This run uses the IHP SG13G2 PDK with a modified .lib file. The gates' delay, capacitance and power values were changed, so the results differ from those of the original IHP SG13G2. The other PDK files (.lef, .gds, wire RC) are unchanged.

--- src/rtl/alu.sv ---
// ---------------------------------------------------------------------------
// alu -- 8-bit registered arithmetic/logic unit.
//
// The result is computed combinationally from A, B and opcode. It is
// registered into ALU_Out on each rising clk edge, so latency is one cycle.
// rst_n low clears ALU_Out asynchronously and holds it at 0x00.
//
// Ports
//   clk      in   1  system clock, rising-edge active
//   rst_n    in   1  asynchronous active-low reset
//   A        in   8  first operand, unsigned
//   B        in   8  second operand, unsigned
//   opcode   in   4  operation select (all 16 codes defined)
//   ALU_Out  out  8  registered result
//
// Configuration
//   ALU_DIV_EN  defined: opcode 0011 performs A / B (0xFF when B == 0) using
//               an unrolled single-cycle restoring divider.
//               undefined: no divider is built and opcode 0011 loads 0x00.
// ---------------------------------------------------------------------------

// One row of the restoring divider. It shifts the next dividend bit into the
// partial remainder, subtracts the divisor when the divisor fits, and emits
// the matching quotient bit.
module alu_div_stage (
  input  logic [7:0] rem_in,
  input  logic       num_bit,
  input  logic [7:0] divisor,
  output logic [7:0] rem_out,
  output logic       q_bit
);
  logic [8:0] trial;
  logic [8:0] diff;
  logic       stage_unused;

  assign trial = {rem_in, num_bit};
  assign diff  = trial - {1'b0, divisor};
  assign q_bit = (trial >= {1'b0, divisor});
  // rem_in < divisor on entry, so the kept remainder always fits in 8 bits.
  assign rem_out      = q_bit ? diff[7:0] : trial[7:0];
  assign stage_unused = diff[8];
endmodule

module alu (
  input  logic       clk,
  input  logic       rst_n,
  input  logic [7:0] A,
  input  logic [7:0] B,
  input  logic [3:0] opcode,
  output logic [7:0] ALU_Out
);
  typedef enum logic [3:0] {
    OP_ADD  = 4'b0000,
    OP_SUB  = 4'b0001,
    OP_MUL  = 4'b0010,
    OP_DIV  = 4'b0011,
    OP_SHL  = 4'b0100,
    OP_SHR  = 4'b0101,
    OP_ROL  = 4'b0110,
    OP_ROR  = 4'b0111,
    OP_AND  = 4'b1000,
    OP_OR   = 4'b1001,
    OP_XOR  = 4'b1010,
    OP_NOR  = 4'b1011,
    OP_NAND = 4'b1100,
    OP_XNOR = 4'b1101,
    OP_GT   = 4'b1110,
    OP_EQ   = 4'b1111
  } alu_op_e;

  alu_op_e    op;
  logic [7:0] div_q;
  logic [7:0] result;

  assign op = alu_op_e'(opcode);

`ifdef ALU_DIV_EN
  // Unrolled restoring divider: row i consumes dividend bit A[7-i] and yields
  // quotient bit 7-i. With B == 0 every row already produces a 1, but the
  // 0xFF result is forced explicitly so the divide-by-zero case stays clear.
  logic [8:0][7:0] rem;
  logic [7:0]      quo;
  logic            div_rem_unused;

  assign rem[0] = 8'h00;

  for (genvar i = 0; i < 8; i++) begin : g_div
    alu_div_stage u_stage (
      .rem_in  (rem[i]),
      .num_bit (A[7-i]),
      .divisor (B),
      .rem_out (rem[i+1]),
      .q_bit   (quo[7-i])
    );
  end

  assign div_rem_unused = ^rem[8];
  assign div_q          = (B == 8'h00) ? 8'hFF : quo;
`else
  assign div_q = 8'h00;
`endif

  always_comb begin
    result = 8'h00;
    unique case (op)
      OP_ADD:  result = A + B;
      OP_SUB:  result = A - B;
      OP_MUL:  result = A * B;
      OP_DIV:  result = div_q;
      OP_SHL:  result = {A[6:0], 1'b0};
      OP_SHR:  result = {1'b0, A[7:1]};
      OP_ROL:  result = {A[6:0], A[7]};
      OP_ROR:  result = {A[0], A[7:1]};
      OP_AND:  result = A & B;
      OP_OR:   result = A | B;
      OP_XOR:  result = A ^ B;
      OP_NOR:  result = ~(A | B);
      OP_NAND: result = ~(A & B);
      OP_XNOR: result = ~(A ^ B);
      OP_GT:   result = {7'b0, (A > B)};
      OP_EQ:   result = {7'b0, (A == B)};
      default: result = 8'h00;
    endcase
  end

  always_ff @(posedge clk or negedge rst_n) begin
    if (!rst_n) ALU_Out <= 8'h00;
    else        ALU_Out <= result;
  end
endmodule

--- config.mk ---
export PLATFORM = ihp-sg13g2
export DESIGN_NAME = alu
export DESIGN_NICKNAME = d
export VERILOG_FILES = /design/src/rtl/alu.sv
export SDC_FILE = /design/constraint.sdc
export NUM_CORES = 1
export LEC_CHECK = 0
export BUFFER_PORTS_ARGS = -buffer_cell sg13g2_buf_1
export CAP_MARGIN = 20
export CORE_UTILIZATION = 30
export DETAILED_ROUTE_END_ITERATION = 16
export LIB_FILES = /design/modified/sg13g2_stdcell_typ_1p20V_25C.lib
export MAX_ROUTING_LAYER = Metal4
export SYNTH_ARGS = -nofsm -noshare
export SYNTH_HDL_FRONTEND = slang
export SYNTH_SLANG_ARGS = --single-unit
--- constraint.sdc ---
create_clock -name clk -period 3.3 [get_ports clk]
set_clock_uncertainty 0.1 [all_clocks]
set_input_delay 0.66 -clock clk [delete_from_list [all_inputs] [get_ports clk]]
set_output_delay 0.66 -clock clk [all_outputs]
set_load 0.01 [all_outputs]
--- ihp-sg13g2_excerpts/config.mk ---
# Some lines of ihp-sg13g2/config.mk
# The design's config.mk overrides what is set with ?=.
export DONT_USE_CELLS += \
sg13g2_lgcp_1 \
sg13g2_sighold \
sg13g2_slgcp_1 \
sg13g2_dfrbp_2
export MIN_ROUTING_LAYER    ?= Metal2
export MAX_ROUTING_LAYER    ?= Metal5
--- ihp-sg13g2_excerpts/tech.lef ---
# Some lines of ihp-sg13g2/lef/sg13g2_tech.lef
LAYER Metal2
  TYPE ROUTING ;
  DIRECTION VERTICAL ;
  PITCH 0.48 ;
  WIDTH 0.20 ;
END Metal2
LAYER Metal3
  TYPE ROUTING ;
  DIRECTION HORIZONTAL ;
  PITCH 0.42 ;
  WIDTH 0.20 ;
END Metal3
LAYER Metal4
  TYPE ROUTING ;
  DIRECTION VERTICAL ;
  PITCH 0.48 ;
  WIDTH 0.20 ;
END Metal4
LAYER Metal5
  TYPE ROUTING ;
  DIRECTION HORIZONTAL ;
  PITCH 0.42 ;
  WIDTH 0.20 ;
END Metal5
# Some lines of ihp-sg13g2/lef/sg13g2_stdcell.lef
SITE CoreSite
  CLASS CORE ;
  SIZE 0.48 BY 3.78 ;
END CoreSite
--- ihp-sg13g2_excerpts/setRC.tcl ---
# Some lines of ihp-sg13g2/setRC.tcl
# kohm/um and pF/um, for estimates until the routed wires are extracted.
set_layer_rc -layer Metal2 -resistance 2.53519E-03 -capacitance 1.69121E-04
set_layer_rc -layer Metal3 -resistance 1.54329E-03 -capacitance 1.82832E-04
set_layer_rc -layer Metal4 -resistance 6.31424E-04 -capacitance 1.66454E-04
set_layer_rc -layer Metal5 -resistance 6.84051E-04 -capacitance 8.57431E-05
set_wire_rc -signal -resistance 2.07259E-03 -capacitance 1.73072E-04
set_wire_rc -clock -resistance 2.48603E-03 -capacitance 1.44812E-04
--- ihp-sg13g2_excerpts/modified/cells.lib ---
/* modified .lib: these are not the original PDK's values */
/* An excerpt, not the whole library; the values are the modified ones that the flow read. It holds,
   for a selection of cell families, the type with the most instances after synthesis (run 1). It
   also covers part of the worst setup path after synthesis (run 1). Delay tables are given for some
   arcs of that path, cut to the rows and columns near its slews and loads. Of an arc's conditions,
   only those that set its delay on the path are kept. Further tables are examples, with their first
   few index points only. Other cells, attributes and tables are omitted. */
/* /design/modified/sg13g2_stdcell_typ_1p20V_25C.lib (modified) */
library (sg13g2_stdcell_typ_1p20V_25C) {
  delay_model : table_lookup;
  capacitive_load_unit (1,pf);
  leakage_power_unit : "1pW";
  time_unit : "1ns";
  voltage_unit : "1V";
  nom_voltage : 1.2;
  power_lut_template (POWER_7x7ds1) {
    variable_1 : input_transition_time;
    variable_2 : total_output_net_capacitance;
  }
  lu_table_template (TIMING_DELAY_7x7ds1) {
    variable_1 : input_net_transition;
    variable_2 : total_output_net_capacitance;
  }
  cell (sg13g2_a21oi_1) {
    area : 9.072;
    cell_leakage_power : 96.1607;
    pin (Y) {
      direction : "output";
      function : "!((A1*A2)+B1)";
    }
    pin (A1) {
      direction : "input";
      capacitance : 0.00274267;
    }
    pin (A2) {
      direction : "input";
      capacitance : 0.00277504;
    }
    pin (B1) {
      direction : "input";
      capacitance : 0.00261924;
    }
  }
  cell (sg13g2_a22oi_1) {
    area : 10.8486;
    pin (Y) {
      direction : "output";
      function : "!((A1*A2)+(B1*B2))";
      timing () {
        related_pin : "A2";
        timing_sense : negative_unate;
        timing_type : combinational;
        when : "(A1 * B1)";
        cell_fall (TIMING_DELAY_7x7ds1) {
          index_1 ("0.0186, 0.0966, 0.174, 0.3294");
          index_2 ("0.001, 0.0234, 0.039");
          values ( \
            "0.092894, 0.275236, 0.398508", \
            "0.150857, 0.346913, 0.470957", \
            "0.19029, 0.40962, 0.538201", \
            "0.246637, 0.51332, 0.656588" \
          );
        }
      }
    }
    pin (A1) {
      direction : "input";
      capacitance : 0.00282429;
    }
    pin (A2) {
      direction : "input";
      capacitance : 0.00281708;
    }
    pin (B1) {
      direction : "input";
      capacitance : 0.00276446;
    }
    pin (B2) {
      direction : "input";
      capacitance : 0.002744;
    }
  }
  cell (sg13g2_and2_1) {
    area : 9.072;
    cell_leakage_power : 97.7031;
    pin (X) {
      direction : "output";
      function : "(A*B)";
      timing () {
        related_pin : "A";
        timing_sense : positive_unate;
        timing_type : combinational;
        cell_rise (TIMING_DELAY_7x7ds1) {
          index_1 ("0.0186, 0.0966");
          index_2 ("0.001, 0.0234, 0.039");
          values ( \
            "0.0716013, 0.145889, 0.193088", \
            "0.106366, 0.181705, 0.228822" \
          );
        }
      }
    }
    pin (A) {
      direction : "input";
      capacitance : 0.00254256;
    }
    pin (B) {
      direction : "input";
      capacitance : 0.00253612;
    }
  }
  cell (sg13g2_buf_1) {
    area : 7.2576;
    cell_leakage_power : 73.9124;
    pin (X) {
      direction : "output";
      function : "A";
      timing () {
        related_pin : "A";
        timing_sense : positive_unate;
        timing_type : combinational;
        cell_fall (TIMING_DELAY_7x7ds1) {
          index_1 ("0.0186, 0.0966");
          index_2 ("0.001, 0.0234");
          values ( \
            "0.0779935, 0.159679", \
            "0.126512, 0.210361" \
          );
        }
      }
    }
    pin (A) {
      direction : "input";
      capacitance : 0.00203705;
    }
  }
  cell (sg13g2_dfrbpq_1) {
    area : 48.9888;
    cell_leakage_power : 367.572;
    pin (Q) {
      direction : "output";
      function : "IQ";
      timing () {
        related_pin : "CLK";
        timing_sense : non_unate;
        timing_type : rising_edge;
        cell_rise (TIMING_DELAY_7x7ds1) {
          index_1 ("0.0186, 0.0966");
          index_2 ("0.001, 0.0234");
          values ( \
            "0.217274, 0.307963", \
            "0.269497, 0.360986" \
          );
        }
      }
    }
    pin (CLK) {
      direction : "input";
      capacitance : 0.00301895;
    }
    pin (D) {
      direction : "input";
      capacitance : 0.00154739;
    }
    pin (RESET_B) {
      direction : "input";
      capacitance : 0.00554446;
    }
    ff (IQ,IQN) {
      clear : "RESET_B'";
      clocked_on : "CLK";
      next_state : "D";
    }
  }
  cell (sg13g2_inv_1) {
    area : 5.4432;
    cell_leakage_power : 54.1828;
    pin (Y) {
      direction : "output";
      function : "!(A)";
      timing () {
        related_pin : "A";
        timing_sense : negative_unate;
        timing_type : combinational;
        cell_rise (TIMING_DELAY_7x7ds1) {
          index_1 ("0.0186, 0.0966, 0.174");
          index_2 ("0.001, 0.0234, 0.039");
          values ( \
            "0.0230325, 0.0950845, 0.143513", \
            "0.0446134, 0.142664, 0.193023", \
            "0.0553944, 0.180354, 0.236585" \
          );
        }
      }
    }
    pin (A) {
      direction : "input";
      capacitance : 0.00246601;
    }
  }
  cell (sg13g2_mux2_1) {
    area : 18.144;
    cell_leakage_power : 167.511;
    pin (X) {
      direction : "output";
      function : "(!S*A0)+(S*A1)";
      timing () {
        related_pin : "A0";
        timing_sense : positive_unate;
        timing_type : combinational;
        cell_rise (TIMING_DELAY_7x7ds1) {
          index_1 ("0.0186, 0.0966");
          index_2 ("0.001, 0.0234");
          values ( \
            "0.133751, 0.25331", \
            "0.193875, 0.313996" \
          );
        }
      }
    }
    pin (A0) {
      direction : "input";
      capacitance : 0.0025303;
    }
    pin (A1) {
      direction : "input";
      capacitance : 0.002625;
    }
    pin (S) {
      direction : "input";
      capacitance : 0.00459578;
    }
  }
  cell (sg13g2_nand2_1) {
    area : 7.2576;
    cell_leakage_power : 75.5584;
    pin (Y) {
      direction : "output";
      function : "!(A*B)";
      timing () {
        related_pin : "A";
        timing_sense : negative_unate;
        timing_type : combinational;
        cell_rise (TIMING_DELAY_7x7ds1) {
          index_1 ("0.0186, 0.0966");
          index_2 ("0.001, 0.0234, 0.039");
          values ( \
            "0.031578, 0.120736, 0.180833", \
            "0.0607508, 0.180023, 0.242264" \
          );
        }
      }
      internal_power () {
        related_pin : "B";
        rise_power (POWER_7x7ds1) {
          index_1 ("0.0186, 0.0966, 0.174");
          index_2 ("0.001, 0.0234, 0.039");
          values ( \
            "0.00345267, 0.00371381, 0.00367013", \
            "0.00318265, 0.00347287, 0.00348206", \
            "0.00338857, 0.00336371, 0.0034294" \
          );
        }
      }
    }
    pin (A) {
      direction : "input";
      capacitance : 0.00346312;
    }
    pin (B) {
      direction : "input";
      capacitance : 0.00357374;
    }
  }
  cell (sg13g2_nor2_1) {
    area : 7.2576;
    cell_leakage_power : 57.2172;
    pin (Y) {
      direction : "output";
      function : "!(A+B)";
      timing () {
        related_pin : "A";
        timing_sense : negative_unate;
        timing_type : combinational;
        cell_rise (TIMING_DELAY_7x7ds1) {
          index_1 ("0.0186, 0.0966, 0.174");
          index_2 ("0.001, 0.0234");
          values ( \
            "0.0675361, 0.278396", \
            "0.105633, 0.328504", \
            "0.126333, 0.372226" \
          );
        }
      }
    }
    pin (A) {
      direction : "input";
      capacitance : 0.00352719;
    }
    pin (B) {
      direction : "input";
      capacitance : 0.00338611;
    }
  }
  cell (sg13g2_o21ai_1) {
    area : 9.072;
    cell_leakage_power : 77.2504;
    pin (Y) {
      direction : "output";
      function : "!((A1+A2)*B1)";
      timing () {
        related_pin : "B1";
        timing_sense : negative_unate;
        timing_type : combinational;
        when : "(!A1 * A2)";
        cell_rise (TIMING_DELAY_7x7ds1) {
          index_1 ("0.174, 0.3294");
          index_2 ("0.001, 0.0234");
          values ( \
            "0.106896, 0.3137", \
            "0.13724, 0.413095" \
          );
        }
      }
      internal_power () {
        related_pin : "B1";
        rise_power (POWER_7x7ds1) {
          index_1 ("0.0186, 0.0966, 0.174");
          index_2 ("0.001, 0.0234");
          values ( \
            "0.00265826, 0.00346437", \
            "0.00241752, 0.00309389", \
            "0.00265026, 0.00286683" \
          );
        }
      }
    }
    pin (A1) {
      direction : "input";
      capacitance : 0.00367499;
    }
    pin (A2) {
      direction : "input";
      capacitance : 0.00364125;
    }
    pin (B1) {
      direction : "input";
      capacitance : 0.0034985;
    }
  }
  cell (sg13g2_or2_1) {
    area : 9.072;
    cell_leakage_power : 89.6181;
    pin (X) {
      direction : "output";
      function : "(A+B)";
    }
    pin (A) {
      direction : "input";
      capacitance : 0.00195031;
    }
    pin (B) {
      direction : "input";
      capacitance : 0.00181472;
    }
  }
  cell (sg13g2_or4_1) {
    area : 14.5152;
    pin (X) {
      direction : "output";
      function : "(A+B+C+D)";
      timing () {
        related_pin : "A";
        timing_sense : positive_unate;
        timing_type : combinational;
        cell_fall (TIMING_DELAY_7x7ds1) {
          index_1 ("0.0966, 0.174, 0.3294");
          index_2 ("0.001, 0.0234");
          values ( \
            "0.32514, 0.458168", \
            "0.35404, 0.488026", \
            "0.397151, 0.534431" \
          );
        }
      }
    }
    pin (A) {
      direction : "input";
      capacitance : 0.0020444;
    }
    pin (B) {
      direction : "input";
      capacitance : 0.00197275;
    }
    pin (C) {
      direction : "input";
      capacitance : 0.00194687;
    }
    pin (D) {
      direction : "input";
      capacitance : 0.00188201;
    }
  }
  cell (sg13g2_xnor2_1) {
    area : 14.5152;
    cell_leakage_power : 97.3835;
    pin (Y) {
      direction : "output";
      function : "!(A^B)";
      internal_power () {
        related_pin : "B";
        rise_power (POWER_7x7ds1) {
          index_1 ("0.0186, 0.0966");
          index_2 ("0.001, 0.0234, 0.039");
          values ( \
            "0.00867058, 0.00863454, 0.00843783", \
            "0.00830304, 0.00847488, 0.00843312" \
          );
        }
      }
    }
    pin (A) {
      direction : "input";
      capacitance : 0.00539692;
    }
    pin (B) {
      direction : "input";
      capacitance : 0.00488478;
    }
  }
  cell (sg13g2_xor2_1) {
    area : 14.5152;
    pin (X) {
      direction : "output";
      function : "(A^B)";
      timing () {
        related_pin : "A";
        timing_sense : non_unate;
        timing_type : combinational;
        cell_fall (TIMING_DELAY_7x7ds1) {
          index_1 ("0.3294, 0.6408");
          index_2 ("0.001, 0.0234, 0.039");
          values ( \
            "0.178199, 0.393006, 0.505383", \
            "0.232022, 0.518427, 0.655788" \
          );
        }
      }
    }
    pin (A) {
      direction : "input";
      capacitance : 0.00551546;
    }
    pin (B) {
      direction : "input";
      capacitance : 0.00493019;
    }
  }
}
The following results are with the modified .lib, not the original.
* Yosys cells after proc, flatten, opt, wreduce, memory -nomap -nowiden
Index checks and enable logic that the tools add are counted.
W data, S select, Z words.
** Operators by class
- Bitwise logic cells :: 6
- Multiply operators :: 1
- Mux-type cells :: 1
- Reduce and logical (&&, ||, !) cells :: 1
- Equal/unequal tests :: 16
- Add/subtract/negate cells :: 2
- Magnitude comparators :: 1
** Operators with widths (count)
- $pmux W8 S16 :: 1
- $eq A4 B4 Y1 const B :: 8
- $not A8 Y8 :: 3
- $eq A4 B3 Y1 const B :: 4
- $add A8 B8 Y8 :: 1
- $and A8 B8 Y8 :: 1
- $eq A4 B2 Y1 const B :: 2
- $eq A8 B8 Y1 :: 1
- $gt A8 B8 Y1 :: 1
- $mul A8 B8 Y8 :: 1
- $or A8 B8 Y8 :: 1
- $sub A8 B8 Y8 :: 1
- $xor A8 B8 Y8 :: 1
- $eq A4 B1 Y1 const B :: 1
- $logic_not A4 Y1 :: 1
** Storage, ports and cells
- Input port bits :: 22
- Output and inout bits :: 8
- Word-level logic and storage cells :: 29
- Register bits after elaboration :: 8

* Longest topological paths before layout
Gate-level depths: netlist (run 1).
- Word-level depth :: 3
- Mapped depth :: 12
- Gate-level depth less buffers :: 10

* Least setup slack after synthesis (run 1)
OpenSTA, ideal clock, no wires.
- Path type :: in2reg
- From :: input port B[3]
- To :: register ALU_Out[7]
- Cell stages on the path :: 12
- Setup time :: 0.190 ns
- Required time :: 3.010 ns
- Arrival time :: 3.205 ns
- Path buffers :: 2
- Path slack :: -0.195 ns
- Cells stage by stage :: buf_8 > a22oi_1 > o21ai_1 > xor2_1 > o21ai_1 > a22oi_1 > or4_1 > buf_1 > a221oi_1 > o21ai_1 > o21ai_1 > o21ai_1
** Between the ends
- Cells in the longest elaborated chain, start to end :: 2
- Elaborated cells on any way between the ends :: 4
- Classes of those cells :: 2 x add/sub; 1 x mul; 1 x mux
** RTL lines
- start: declaration :: RTL line 48 : input logic [7:0] B,
- $mul A8 B8 Y8, or another cell as far along :: RTL line 108 : OP_MUL: result = A * B;
- $pmux W8 S16 (*) :: RTL line 105 : unique case (op)
- via result[7] :: RTL line 73 : logic [7:0] result;
- end signal: assignment :: RTL line 128 : else ALU_Out <= result;
- end: declaration :: RTL line 50 : output logic [7:0] ALU_Out
The timed path passes the listed nets; every way through them passes the cells marked *.

* Worst setup path in the final report (run 1)
- From :: input port B[2]
- To :: register ALU_Out[0]
** Between the ends
- Cells in the longest elaborated chain, start to end :: 2
- Elaborated cells on any way between the ends :: 3
- Classes of those cells :: 1 x order compare; 1 x eq/ne; 1 x mux
** RTL lines (RTL line)
- $gt A8 B8 Y1 or $eq A8 B8 Y1 (tied branches) :: 120, 121
- $pmux W8 S16 (*) :: 105
- via result[0] :: 73
Marked as above.

* The excerpt's cells in the synthesized netlist (run 1)
** Instances and area
- nand2_1 :: count 64, area 464.5 sq um
- o21ai_1 :: count 56, area 508.0 sq um
- xnor2_1 :: count 46, area 667.7 sq um
- a21oi_1 :: count 40, area 362.9 sq um
- nor2_1 :: count 37, area 268.5 sq um
- buf_1 :: count 29, area 210.5 sq um
- xor2_1 :: count 21, area 304.8 sq um
- a22oi_1 :: count 17, area 184.4 sq um
- inv_1 :: count 15, area 81.6 sq um
- and2_1 :: count 13, area 117.9 sq um
- dfrbpq_1 :: count 8, area 391.9 sq um
- mux2_1 :: count 7, area 127.0 sq um
- or2_1 :: count 5, area 45.4 sq um
- or4_1 :: count 1, area 14.5 sq um
- other types (20) :: count 132, area 1593.0 sq um
- all cells :: count 491, area 5342.8 sq um

* Worst setup path after synthesis (run 1), arc by arc
OpenSTA, ideal clock, no wires.
** Launch
- Path type :: in2reg
- Arrival at the input port :: 0.6600 ns
** Arc by arc
- buf_8 :: arc A->X, edges rise->rise, input slew 0.0000 ns, fanout 8, load 0.0268 pF, arc delay 0.0842 ns, arrival at the output 0.7442 ns
- a22oi_1 :: arc A2->Y, edges rise->fall, input slew 0.0384 ns, fanout 1, load 0.0036 pF, arc delay 0.1290 ns, arrival at the output 0.8732 ns
- o21ai_1 :: arc A1->Y, edges fall->rise, input slew 0.0955 ns, fanout 4, load 0.0180 pF, arc delay 0.3710 ns, arrival at the output 1.2442 ns
- xor2_1 :: arc A->X, edges rise->fall, input slew 0.3662 ns, fanout 2, load 0.0102 pF, arc delay 0.2758 ns, arrival at the output 1.5200 ns
- o21ai_1 :: arc B1->Y, edges fall->rise, input slew 0.1809 ns, fanout 3, load 0.0080 pF, arc delay 0.1737 ns, arrival at the output 1.6938 ns
- a22oi_1 :: arc A2->Y, edges rise->fall, input slew 0.2266 ns, fanout 2, load 0.0040 pF, arc delay 0.2408 ns, arrival at the output 1.9346 ns
- or4_1 :: arc A->X, edges fall->fall, input slew 0.1435 ns, fanout 1, load 0.0020 pF, arc delay 0.3487 ns, arrival at the output 2.2832 ns
- buf_1 :: arc A->X, edges fall->fall, input slew 0.0611 ns, fanout 4, load 0.0151 pF, arc delay 0.1564 ns, arrival at the output 2.4397 ns
- a221oi_1 :: arc A1->Y, edges fall->rise, input slew 0.0831 ns, fanout 1, load 0.0036 pF, arc delay 0.2951 ns, arrival at the output 2.7348 ns
- o21ai_1 :: arc B1->Y, edges rise->fall, input slew 0.2466 ns, fanout 1, load 0.0034 pF, arc delay 0.1466 ns, arrival at the output 2.8813 ns
- o21ai_1 :: arc A2->Y, edges fall->rise, input slew 0.1179 ns, fanout 1, load 0.0038 pF, arc delay 0.1965 ns, arrival at the output 3.0778 ns
- o21ai_1 :: arc A2->Y, edges rise->fall, input slew 0.1516 ns, fanout 1, load 0.0016 pF, arc delay 0.1274 ns, arrival at the output 3.2053 ns
** End of the path
- Arrival time :: 3.2053 ns
- Required time :: 3.0100 ns
- Path slack :: -0.1952 ns

The following results are with the modified .lib, not the original.
==> results list, run 1 <==
- Net switching is 35.21% of the power.
* Cell accounting for the most synthesized area: sg13g2_xnor2_1
- Total Metal4 wirelength after detailed routing: 1105 microns
* Pre-Repair DR Iteration Count: 5
- Class of the most critical hold timing path: in2async
* Number of flip-flops under the largest register name: 8
- Floorplan core area: 17090 sq um
* RSZ-0062 raised after global routing: true
- For this design the total switching power over the nets is 0.2815 mW.
- The number of max-fanout violations in the final report was 0.
* Overflow left after global routing: 0
- After layout, the worst path uses 106.6% of the clock period.
- In the global route stage, Metal2 resource usage came out at 19.11%.
- In the final design database the tool counted 704 nets.
- Measured against its own limit, the worst slew margin works out to 71.43%.
* Number of buffers between clock root and the deepest sink: 2
* Top register by number of flip-flops: ALU_Out
* Horizontal extent of the die: 168.5 microns
- Number of sinks driven by the clock tree: 8
- Dividing the detail-routed wire length by the instance count gives 22.76 microns.
- Routed Antenna Nets: 0
- After detailed placement, the design holds a cell count of 639.
- In this run the number of H-tree levels came out at 1.
- Cts bufs inserted: 3
- Clock-pin slew was measured on the worst setup and hold paths at 60 ps.
* Slowest cell on crit path: sg13g2_a21o_2
- Sequence of cells on the critical path: buf_16 -> buf_16 -> buf_16 -> nor2b_2 -> a221oi_1 -> nand4_1 -> a21o_2 -> a21o_1 -> buf_1 -> o21ai_1 -> a21oi_1 -> o21ai_1 -> a22oi_1 -> nand2b_1
- Counting distinct cell types in the post-synthesis netlist gives 34.
- Clock Tree Root: sg13g2_buf_4
* Final setup TNS: -558.5 ps
* Tightest Pin Transition: 716.4 ps
- Total of flip-flops plus latches after synthesis: 8
- Routability congestion estimate: 0.6225
- The number of pins with negative max-slew slack in the final report came to 0.
* Port buffer count: 29
* Registers with the most flip-flops: ALU_Out x8
* Number of DRC markers after the initial detailed-route iteration: 352
- The floorplan has 34 rows.
- Die Span Y: 168.5 microns
- By startpoint and endpoint, the worst setup path is classified as in2reg.
* Fin worst setup slack: -217.3 ps
* Most common flop cell mapped by yosys: sg13g2_dfrbpq_1
* Clock network fraction of total power: 7.4%
* Cell Int Power: 0.5175 mW
- Final critical delay including setup and external delays: 3517 ps
- For this run, design rule violations remaining after detail routing come to 0.
- 30 I/O pins were placed.
- Across all layers, the routed design uses 4214 vias.
- Via-to-Cell Ratio: 6.197
* Area growth syn-to-layout: 38.40%
* Length of routed wiring on Metal2: 7777 microns
- Dividing total power by cell area gives a power density of 108.1 nW/um^2.
- The flow ran to the end, but the final reports show violations.
* Violated checks: setup timing
* Antenna violations before repair: 0
- STA puts the critical path data arrival time at 3490 ps.
- TritonCTS built the clock tree.
* Combined area of the multi-input logic cells: 4436 sq um
* Non-filler instance count after layout: 680
- Combinational logic burns 69.4% of the power.
- Most area-consuming cells after synthesis: sg13g2_xnor2_1 (12%), sg13g2_o21ai_1 (9.5%), sg13g2_nand2_1 (8.7%)
- Area share of the largest cell type after synthesis: 12.50%
- The routed design has 15480 microns of wire.
- After filler insertion, the fill cell instance count of the layout stands at 1130.
- In this design, the stage delay of the slowest critical-path cell is 430 ps.
- The first global-routing pass estimated 24520 microns of wire.
* Worst setup slack before clock tree synthesis: -702.0 ps
- Metal3 track demand over resource: 10.49%
* Hold Slack: 907.4 ps
* Mean instance size in the synthesized netlist: 10.88 sq um
- Summed over all cells, the static leakage comes to 547.4 nW.
- After global routing, the most crowded layer is Metal2.
- Number of global-route vias before repair: 3922
* Critical Path Source Type: primary input
- Register area share after synthesis: 7.335%
* Crit. End Element: flop
- The die covers 28380 sq um.
- Flop pwr share: 23.1%
- Summing all flip-flop and latch instances after layout gives 391.9 sq um.
- Most frequent CP cell: sg13g2_buf_16
* GR Util All Layers: 9.926%
- The flow inserted 0 tap cells.
- Worst vdd rail ir drop: 1015 uV
* Achievable clock frequency: 284.3 MHz
- Max-cap violations in this run came to 0.
- Mapped Area: 5343 sq um
- Hold repair after CTS inserted 0 buffers.
- Diodes inserted: 0
- Global routing used 0% of the available Metal4 tracks.
* Maximum net fanout on the critical path: 7
- When the netlist entered floorplanning its net count stood at 513.
- Setup violators final: 3
* Effective utilization at floorplan: 31.27%
- Amount of wire on Metal3 after detailed routing: 6592 microns
* Hold Violations, Final: 0
- Synthesis produced a netlist whose cell count is 491.
- Share of layout cells above drive strength 1: 12.35%
- For this run, the number of Yosys warnings is 1.
- Maximum number of pins on one net before global-route repair: 9
- The wire-length estimate of the detail-placed layout is 12160 microns.
- STA puts the critical path data required time at 3270 ps.
-- synthesized netlist by cell type, types with 9 or more instances --
cell / instances
sg13g2_a21o_1: 9
sg13g2_a21oi_1: 40
sg13g2_a221oi_1: 15
sg13g2_a22oi_1: 17
sg13g2_and2_1: 13
sg13g2_buf_1: 29
sg13g2_inv_1: 15
sg13g2_nand2_1: 64
sg13g2_nand2b_1: 14
sg13g2_nand3_1: 19
sg13g2_nand4_1: 10
sg13g2_nor2_1: 37
sg13g2_nor2b_1: 11
sg13g2_nor3_1: 13
sg13g2_o21ai_1: 56
sg13g2_xnor2_1: 46
sg13g2_xor2_1: 21
-- cell type report --
cell class	count	share of cell area, %
timing repair buffer	232	33.02
multi-input combinational	422	59.99
clock buffer	3	0.5888
inverter	15	1.104
sequential	8	5.299
-- critical path, delay by kind of cell --
family	cells	cell delay (ps)
and+or+nand+nor	3	600
AOI/OAI and AO/OA	7	1780
buffers and inverters	4	450
-- power by group through the flow --
stage	clock network [mW]	registers [mW]	logic [mW]
floorplan	0	0.192	0.336
global placement	0	0.187	0.451
detailed placement	0	0.188	0.465
CTS	0.0605	0.185	0.528
global route	0.0638	0.186	0.602
finish	0.0596	0.185	0.555
-- timing repair --
action,4_1_cts,5_1_grt
pin swaps,45,22
cloned,0,0
gates resized for setup,77,18
endpoints found under the setup margin,5,5
setup buffers,33,7
-- stage by stage --
| step | power [mW] | utilization (%) | area, sq um |
|---|---|---|---|
| floorplan | 0.5272 | - | 5349 |
| CTS | 0.7738 | 42.06 | 7187 |
| detailed placement | 0.6529 | 36.86 | 6298 |
| finish | 0.7995 | 43.28 | 7395 |
| global placement | 0.6384 | 36.86 | 6298 |
| global route | 0.8512 | 43.28 | 7395 |
-- layer usage --
metal | vias up | part of all wire [%]
Metal1 | 2091 | -
Metal2 | 1918 | 50
Metal3 | 205 | 43
Metal4 | 0 | 7.1
Metal5 | - | 0
-- cell usage in the layout (no fill, tap or decap), types with 10 or more instances in the layout --
cell	n
sg13g2_and2_1	12
sg13g2_a21oi_2	11
sg13g2_nor3_1	12
sg13g2_xnor2_1	46
sg13g2_nand4_1	10
sg13g2_buf_8	16
sg13g2_nand2b_1	14
sg13g2_buf_1	182
sg13g2_o21ai_1	56
sg13g2_inv_1	15
sg13g2_a221oi_1	15
sg13g2_a22oi_1	17
sg13g2_a21oi_1	29
sg13g2_buf_2	22
sg13g2_nand3_1	19
sg13g2_xor2_1	21
sg13g2_nand2_1	56
sg13g2_nor2_1	35
sg13g2_buf_16	12
-- worst paths after layout --
path / from / endpoint / slack [ps] / cells after the start
max in group asynchronous: rst_n / ALU_Out[7] / 2160 / 1
max: B[2] / ALU_Out[0] / -220 / 14
min in group clk: opcode[2] / ALU_Out[5] / 910 / 4
min: rst_n / ALU_Out[1] / 910 / 1
-- cells by family (layout without fill, tap and decap cells) --
logic type / Yosys count / after routing / synth area share, %
simple gates: 210 / 210 / 34.03
buf+inv: 61 / 250 / 11.82
compound gates: 138 / 138 / 26.24
mux: 7 / 7 / 2.377
flops: 8 / 8 / 7.335
xor+xnor: 67 / 67 / 18.20
Power figures use the tool's default switching activity.
==> run 2: changes to the inputs <==
Settings changed: SKIP_LAST_GASP set to 1.
The following results are with the modified .lib, not the original.
==> run 2 against run 1 <==
The flow still finishes with violations (setup timing); routed wire length is 0.67% higher; count of clock-buffer cells in the layout stayed put; cell count is 0.15% higher; worst setup slack worse by 14 ps; combinational power is 2% lower; clock power hardly changed; critical path depth stayed put; die area stayed put; hold slack hardly changed; sequential share of layout area is 0.11 points higher; maximum frequency is 0.39% lower; sequential power hardly changed; critical path type unchanged.
==> results list, run 2 (synthesis gave the netlist of run 1 again) <==
- The run finished, with violations left.
- The checks that failed: setup timing.
* Routability congestion estimate: 0.6225
- For this run, the share of the core covered by cells in the final layout is 42.43%.
* Die Outline Area: 28380 sq um
- The net count of the finished layout is 705.
- CTS placed an instance of sg13g2_buf_4 at the clock tree root.
* Category of the most critical setup path: in2reg
- Number of buffers between clock root and the deepest sink: 2
- Detailed placement HPWL: 12160 microns
- The first global-routing pass estimated 24610 microns of wire.
- For the worst setup path, the data required time is 3270 ps.
- Traced cell by cell, the critical path runs through buf_16 -> buf_16 -> buf_8 -> nor2b_2 -> a221oi_1 -> nand4_1 -> a21o_2 -> a21o_1 -> buf_1 -> o21ai_1 -> a21oi_1 -> o21ai_1 -> a22oi_1 -> nand2b_1.
- Setup violators final: 3
- Final critical delay including setup and external delays: 3531 ps
- For the pin with the worst max-slew slack, the measured transition is 721.9 ps.
- The number of antenna diodes in the final layout is 0.
- Crit. End Element: flop
- RSZ-0062 raised after global routing: true
- The worst hold path belongs to the class in2async.
* Total Metal4 wirelength after detailed routing: 1109 microns
* Achievable clock frequency: 283.2 MHz
- Summed over all cells, the static leakage comes to 551.1 nW.
* Total Routed Length: 15580 microns
- Worst vdd rail ir drop: 1025 uV
- Across all hold checks on the routed design, the worst slack comes to 907.4 ps.
- Entering global routing, the biggest net connects 9 pins.
- The number of pins with negative max-slew slack in the final report came to 0.
- For this design the ratio of total power to cell area is 108.8 nW/um^2.
* Share of layout cells above drive strength 1: 12.33%
- The floorplan has 34 rows.
- The largest registers in the layout are ALU_Out x8.
- Commonest cells after routing, fill and taps aside: sg13g2_buf_1 (183), sg13g2_nand2_1 (56), sg13g2_o21ai_1 (56), sg13g2_xnor2_1 (46), sg13g2_nor2_1 (35)
- In this run the standard cell core region covers 17090 sq um.
* Worst rel slew slack: 71.21%
- Length of routed wiring on Metal2: 7880 microns
- Slowest cell on crit path: sg13g2_a21o_2
- The initial antenna violation count was 0.
- More flip-flops sit in one register than any other, and that register is ALU_Out.
* GR Util All Layers: 9.969%
- Number of global-route vias before repair: 3937
- Fill cells in the final layout number 1147.
* Routed Antenna Nets: 0
- The multi-input combinational cells in the finished layout cover a total of 4436 sq um.
- Cts bufs inserted: 3
- For this design the top-level I/O count stands at 30.
- Summing all flip-flop and latch instances after layout gives 391.9 sq um.
- Clock tree from TritonCTS: built
- Total power draw: 0.7886 mW
* Die Span Y: 168.5 microns
- Effective utilization at floorplan: 31.27%
* Hold Violations, Final: 0
- Port buffer count: 29
- Number of remaining DRC errors: 0
- Across all setup checks in the final design, the least slack found is -231.0 ps.
- The number of max-fanout violations in the final report is 0.
- In this run the worst path has a maximum fanout of 7.
- The register with the most flip-flops in the layout has 8 of them.
- Critical Path Source Type: primary input
- The tool flagged a number of max-cap violations equal to 0.
* Number of DRC markers after the initial detailed-route iteration: 357
- After clock tree synthesis, the clock-pin slew on the worst setup and hold paths is 60 ps.
- For this run, the slowest stage of the critical path takes 430 ps.
- Most common library cell in the layout ignoring fill and taps: sg13g2_buf_1
- Data arrival time of the worst path: 3500 ps
- In the routed layout, each cell is associated on average with a via count of 6.185.
* Area growth syn-to-layout: 35.69%
- In this run the number of H-tree levels came out at 1.
* Number of sinks driven by the clock tree: 8
- Amount of wire on Metal3 after detailed routing: 6588 microns
- Well-tap cell count: 0
* Horizontal extent of the die: 168.5 microns
- For this run the aggregate overflow at the end of global routing stands at 0.
- Crit share post-route: 107.0%
- Pre-Repair DR Iteration Count: 5
- Dividing the detail-routed wire length by the instance count gives 22.88 microns.
* Vias after detailed routing: 4212
[run 2: worst max-delay path, delay by kind of cell]
family,cells,cell delay (ps)
compound gates,7,1790
simple gates,3,600
buf+inv,4,450
[run 2: metrics by stage]
| stage | setup TNS, ps | instances | setup WS [ps] | area (sq um) |
|---|---|---|---|---|
| 2_1_floorplan | -215.2 | 491 | -173.8 | 5349 |
| 3_3_place_gp | -1951 | 639 | -539.7 | 6298 |
| 3_5_place_dp | -2565 | 639 | -702.0 | 6298 |
| 4_1_cts | -129.8 | 675 | -105.8 | 7120 |
| 5_1_grt | -1100 | 681 | -375.0 | 7250 |
| 6_report | -574.7 | 681 | -231.0 | 7250 |
[run 2: power breakdown]
part	total [mW]	switching [mW]	internal (mW)
clock network	0.0595	0.0229	0.0362
logic	0.544	0.255	0.289
registers	0.185	0.00203	0.183
total	0.789	0.280	0.508
[run 2: layout make-up]
| type | instances | area share, % |
|---|---|---|
| Timing Repair Buffer | 233 | 31.68 |
| Clock buffer | 3 | 0.6006 |
| Inverter | 15 | 1.126 |
| Sequential cell | 8 | 5.405 |
| Multi-Input combinational cell | 422 | 61.19 |
[run 2: per-layer routing]
metal / vias up / GRT usage (%) / part of all wire (%)
Metal1: 2099 / - / -
Metal2: 1899 / 19.25 / 51
Metal3: 214 / 10.49 / 42
Metal4: 0 / 0 / 7.1
Metal5: - / - / 0
[run 2: worst max-delay path by stage]
| stage | cells after the start | from | to |
|---|---|---|---|
| 2_1_floorplan | 12 | B[3] | ALU_Out[7] |
| 3_3_place_gp | 12 | B[3] | ALU_Out[7] |
| 3_5_place_dp | 14 | A[1] | ALU_Out[7] |
| 4_1_cts | 16 | A[1] | ALU_Out[7] |
| 5_1_grt | 16 | A[1] | ALU_Out[7] |
| 6_report | 14 | B[2] | ALU_Out[0] |
[run 2: timing repair]
action | in CTS | in global routing
setup endpoints to repair | 5 | 5
cloned | 0 | 0
gates resized for setup | 73 | 14
pin swaps | 44 | 21
setup buffers | 33 | 8
hold buffers | 0 | 0
==> run 3: changes to the inputs <==
Clock period 3.3 ns to 4.5 ns, I/O delays scaled along.
The following results are with the modified .lib, not the original.
==> run 3 against run 2 <==
The flow now finishes without violations; cell count decreased by 20%; hold slack improved by 250 ps; power decreased by 38%; highest routed layer unchanged; first-iteration DRC count decreased by 24%; utilization decreased by 10 points; via count decreased by 15%; critical path depth decreased by 2; worst setup slack improved by 470 ps; flip-flop and latch count unchanged; sequential share of layout area increased by 1.7 points; global-route usage decreased by 1.4 points.
==> results list, run 3 (synthesis gave the netlist of run 1 again) <==
- Leaving out fill and tap cells, the most frequent cell in the layout is sg13g2_buf_1.
* Number of sinks driven by the clock tree: 8
* Area growth syn-to-layout: 3.599%
* Crit. End Element: flop
- Filler Cells Inserted: 1204
- Length of routed wiring on Metal2: 6074 microns
- Dividing the detail-routed wire length by the instance count gives 24.44 microns.
- The highest layer touched by signal routing is Metal4.
- Critical path required time: 4470 ps
- TritonCTS built the clock tree.
* Worst rel slew slack: 78.82%
- Final critical delay including setup and external delays: 4261 ps
* Detailed placement HPWL: 11140 microns
- Inst Count DP: 538
- The tool flagged a number of max-cap violations equal to 0.
- The tightest min-delay check is of the in2async type.
* Well-tap cell count: 0
- The die is 168.5 microns wide.
- Maximum number of pins on one net before global-route repair: 9
* Total Metal4 wirelength after detailed routing: 748 microns
- Clock Tree Root: sg13g2_buf_4
* Amount of wire on Metal3 after detailed routing: 6426 microns
- Number of levels in the clock H-tree: 1
* Worst vdd rail ir drop: 1152 uV
* Share of layout cells above drive strength 1: 2.768%
* Port buffer count: 29
- Die Outline Area: 28380 sq um
- Hold Slack: 1153 ps
* Maximum net fanout on the critical path: 8
- Cells fill 32.40% of the core in the end.
* Row count: 34
- The final layout contains routed wiring with a total length of 13250 microns.
- Setup violators final: 0
- In the finished design, the share of the clock period the worst path needs comes to 94.69%.
- The detail route stage leaves a number of antenna-violating nets equal to 0.
- Registers with the most flip-flops: ALU_Out x8
- Total power draw: 0.4890 mW
* Combined area of the multi-input logic cells: 4326 sq um
- Clock-pin slew on the worst setup and hold paths: 50 ps
- First-pass GRT wire length: 21320 microns
- Across every metal layer, demand over resource in global routing totals 8.596%.
- The first routing iteration left 272 violations.
- The flow ran to the end, and the final reports show no timing, DRC or antenna violations.
- After detailed routing, the number of vias per cell comes to 6.611.
- Category of the most critical setup path: in2reg
- The initial antenna violation count is 0.
* Number of flip-flops under the largest register name: 8
- Hold Violations, Final: 0
* Diodes inserted: 0
- Dividing total power by cell area gives a power density of 88.33 nW/um^2.
- After detailed routing, the number of remaining DRC violations is 0.
- For this configuration, the core starts out at a cell density of 31.27%.
- STA puts the critical path data arrival time at 4230 ps.
- Non-filler instance count after layout: 542
- The number of pins with negative max-slew slack in the final report came to 0.
- The number of max-fanout violations in the final report is 0.
- Final Net Count: 566
* Die Span Y: 168.5 microns
- Sequential cell area in the final layout: 391.9 sq um
- I/O pin cnt: 30
- The number of global-route vias before repair was 3520.
- Commonest cells after routing, fill and taps aside: sg13g2_buf_1 (88), sg13g2_nand2_1 (64), sg13g2_o21ai_1 (56), sg13g2_xnor2_1 (46), sg13g2_a21oi_1 (39)
- Top register by number of flip-flops: ALU_Out
* Floorplan core area: 17090 sq um
- Global routing finished with a remaining overflow of 0.
- Achievable clock frequency: 234.7 MHz
- Lkg Pwr: 632.2 nW
* Routability congestion estimate: 0.6019
- For this run, the detailed router's first-pass iteration total came to 5.
- At the pin with the least slew margin, the transition time is 531.0 ps.
- The worst setup path is launched from a primary input.
- Vias after detailed routing: 3583
- Number of buffers between clock root and the deepest sink: 2
- In this run, CTS created clock tree buffers numbering 3.
- In the final timing run, aggregate negative setup slack is 0 ps.
-- run 3: changes by cell type in the layout (fill, tap and decap cells not counted), sizes merged --
cell,delta
buf,-139
-- run 3: worst max path at each step --
stage	start	endpoint	slack, ps	cells after the start
floorplan	B[3]	ALU_Out[7]	760	12
global placement	B[2]	ALU_Out[7]	200	12
detailed placement	A[0]	ALU_Out[0]	60	12
CTS	A[0]	ALU_Out[0]	310	12
global route	B[1]	ALU_Out[7]	-8	12
finish	B[1]	ALU_Out[7]	240	12
-- run 3: worst max-delay path, cell delays in order --
cell and delay [ps]:
sg13g2_buf_1 130, sg13g2_buf_2 230, sg13g2_buf_1 320, sg13g2_o21ai_1 220
sg13g2_a221oi_1 550, sg13g2_a21o_2 380, sg13g2_a21o_1 290, sg13g2_nand4_1 240
sg13g2_a21oi_1 370, sg13g2_nand3b_1 210, sg13g2_a21oi_1 230, sg13g2_o21ai_1 170
-- run 3: through the flow --
stage,instance area (sq um),setup WS (ps)
2_1_floorplan,5343,764.8
3_3_place_gp,5478,202.9
3_5_place_dp,5478,63.73
4_1_cts,5521,312.3
5_1_grt,5536,-7.612
6_report,5536,239.2
-- run 3: cell type report --
cell class              instances  share of cell area (%)
flip-flops and latches          8                   7.080
inverters                      15                   1.475
multi-input cells             422                   78.14
clock buffers                   3                  0.7866
repair buffers                 94                   12.52
-- run 3: where the power goes --
| part | internal [mW] | switching, mW |
|---|---|---|
| clock network | 0.0265 | 0.0160 |
| registers | 0.134 | 0.00118 |
| logic | 0.148 | 0.163 |
-- run 3: layer usage --
metal   vias to the layer above  GRT usage (%)
Metal3                      161          10.33
Metal2                     1617          14.81
Metal5                        -              -
Metal1                     1805              -
Metal4                        0         0.1124
-- run 3: what timing repair did --
item                                    4_1_cts  5_1_grt
endpoints found under the hold margin         0        0
setup buffers                                 0        1
endpoints found under the setup margin        0        2
hold buffers                                  0        0
gates resized for setup                       0        1
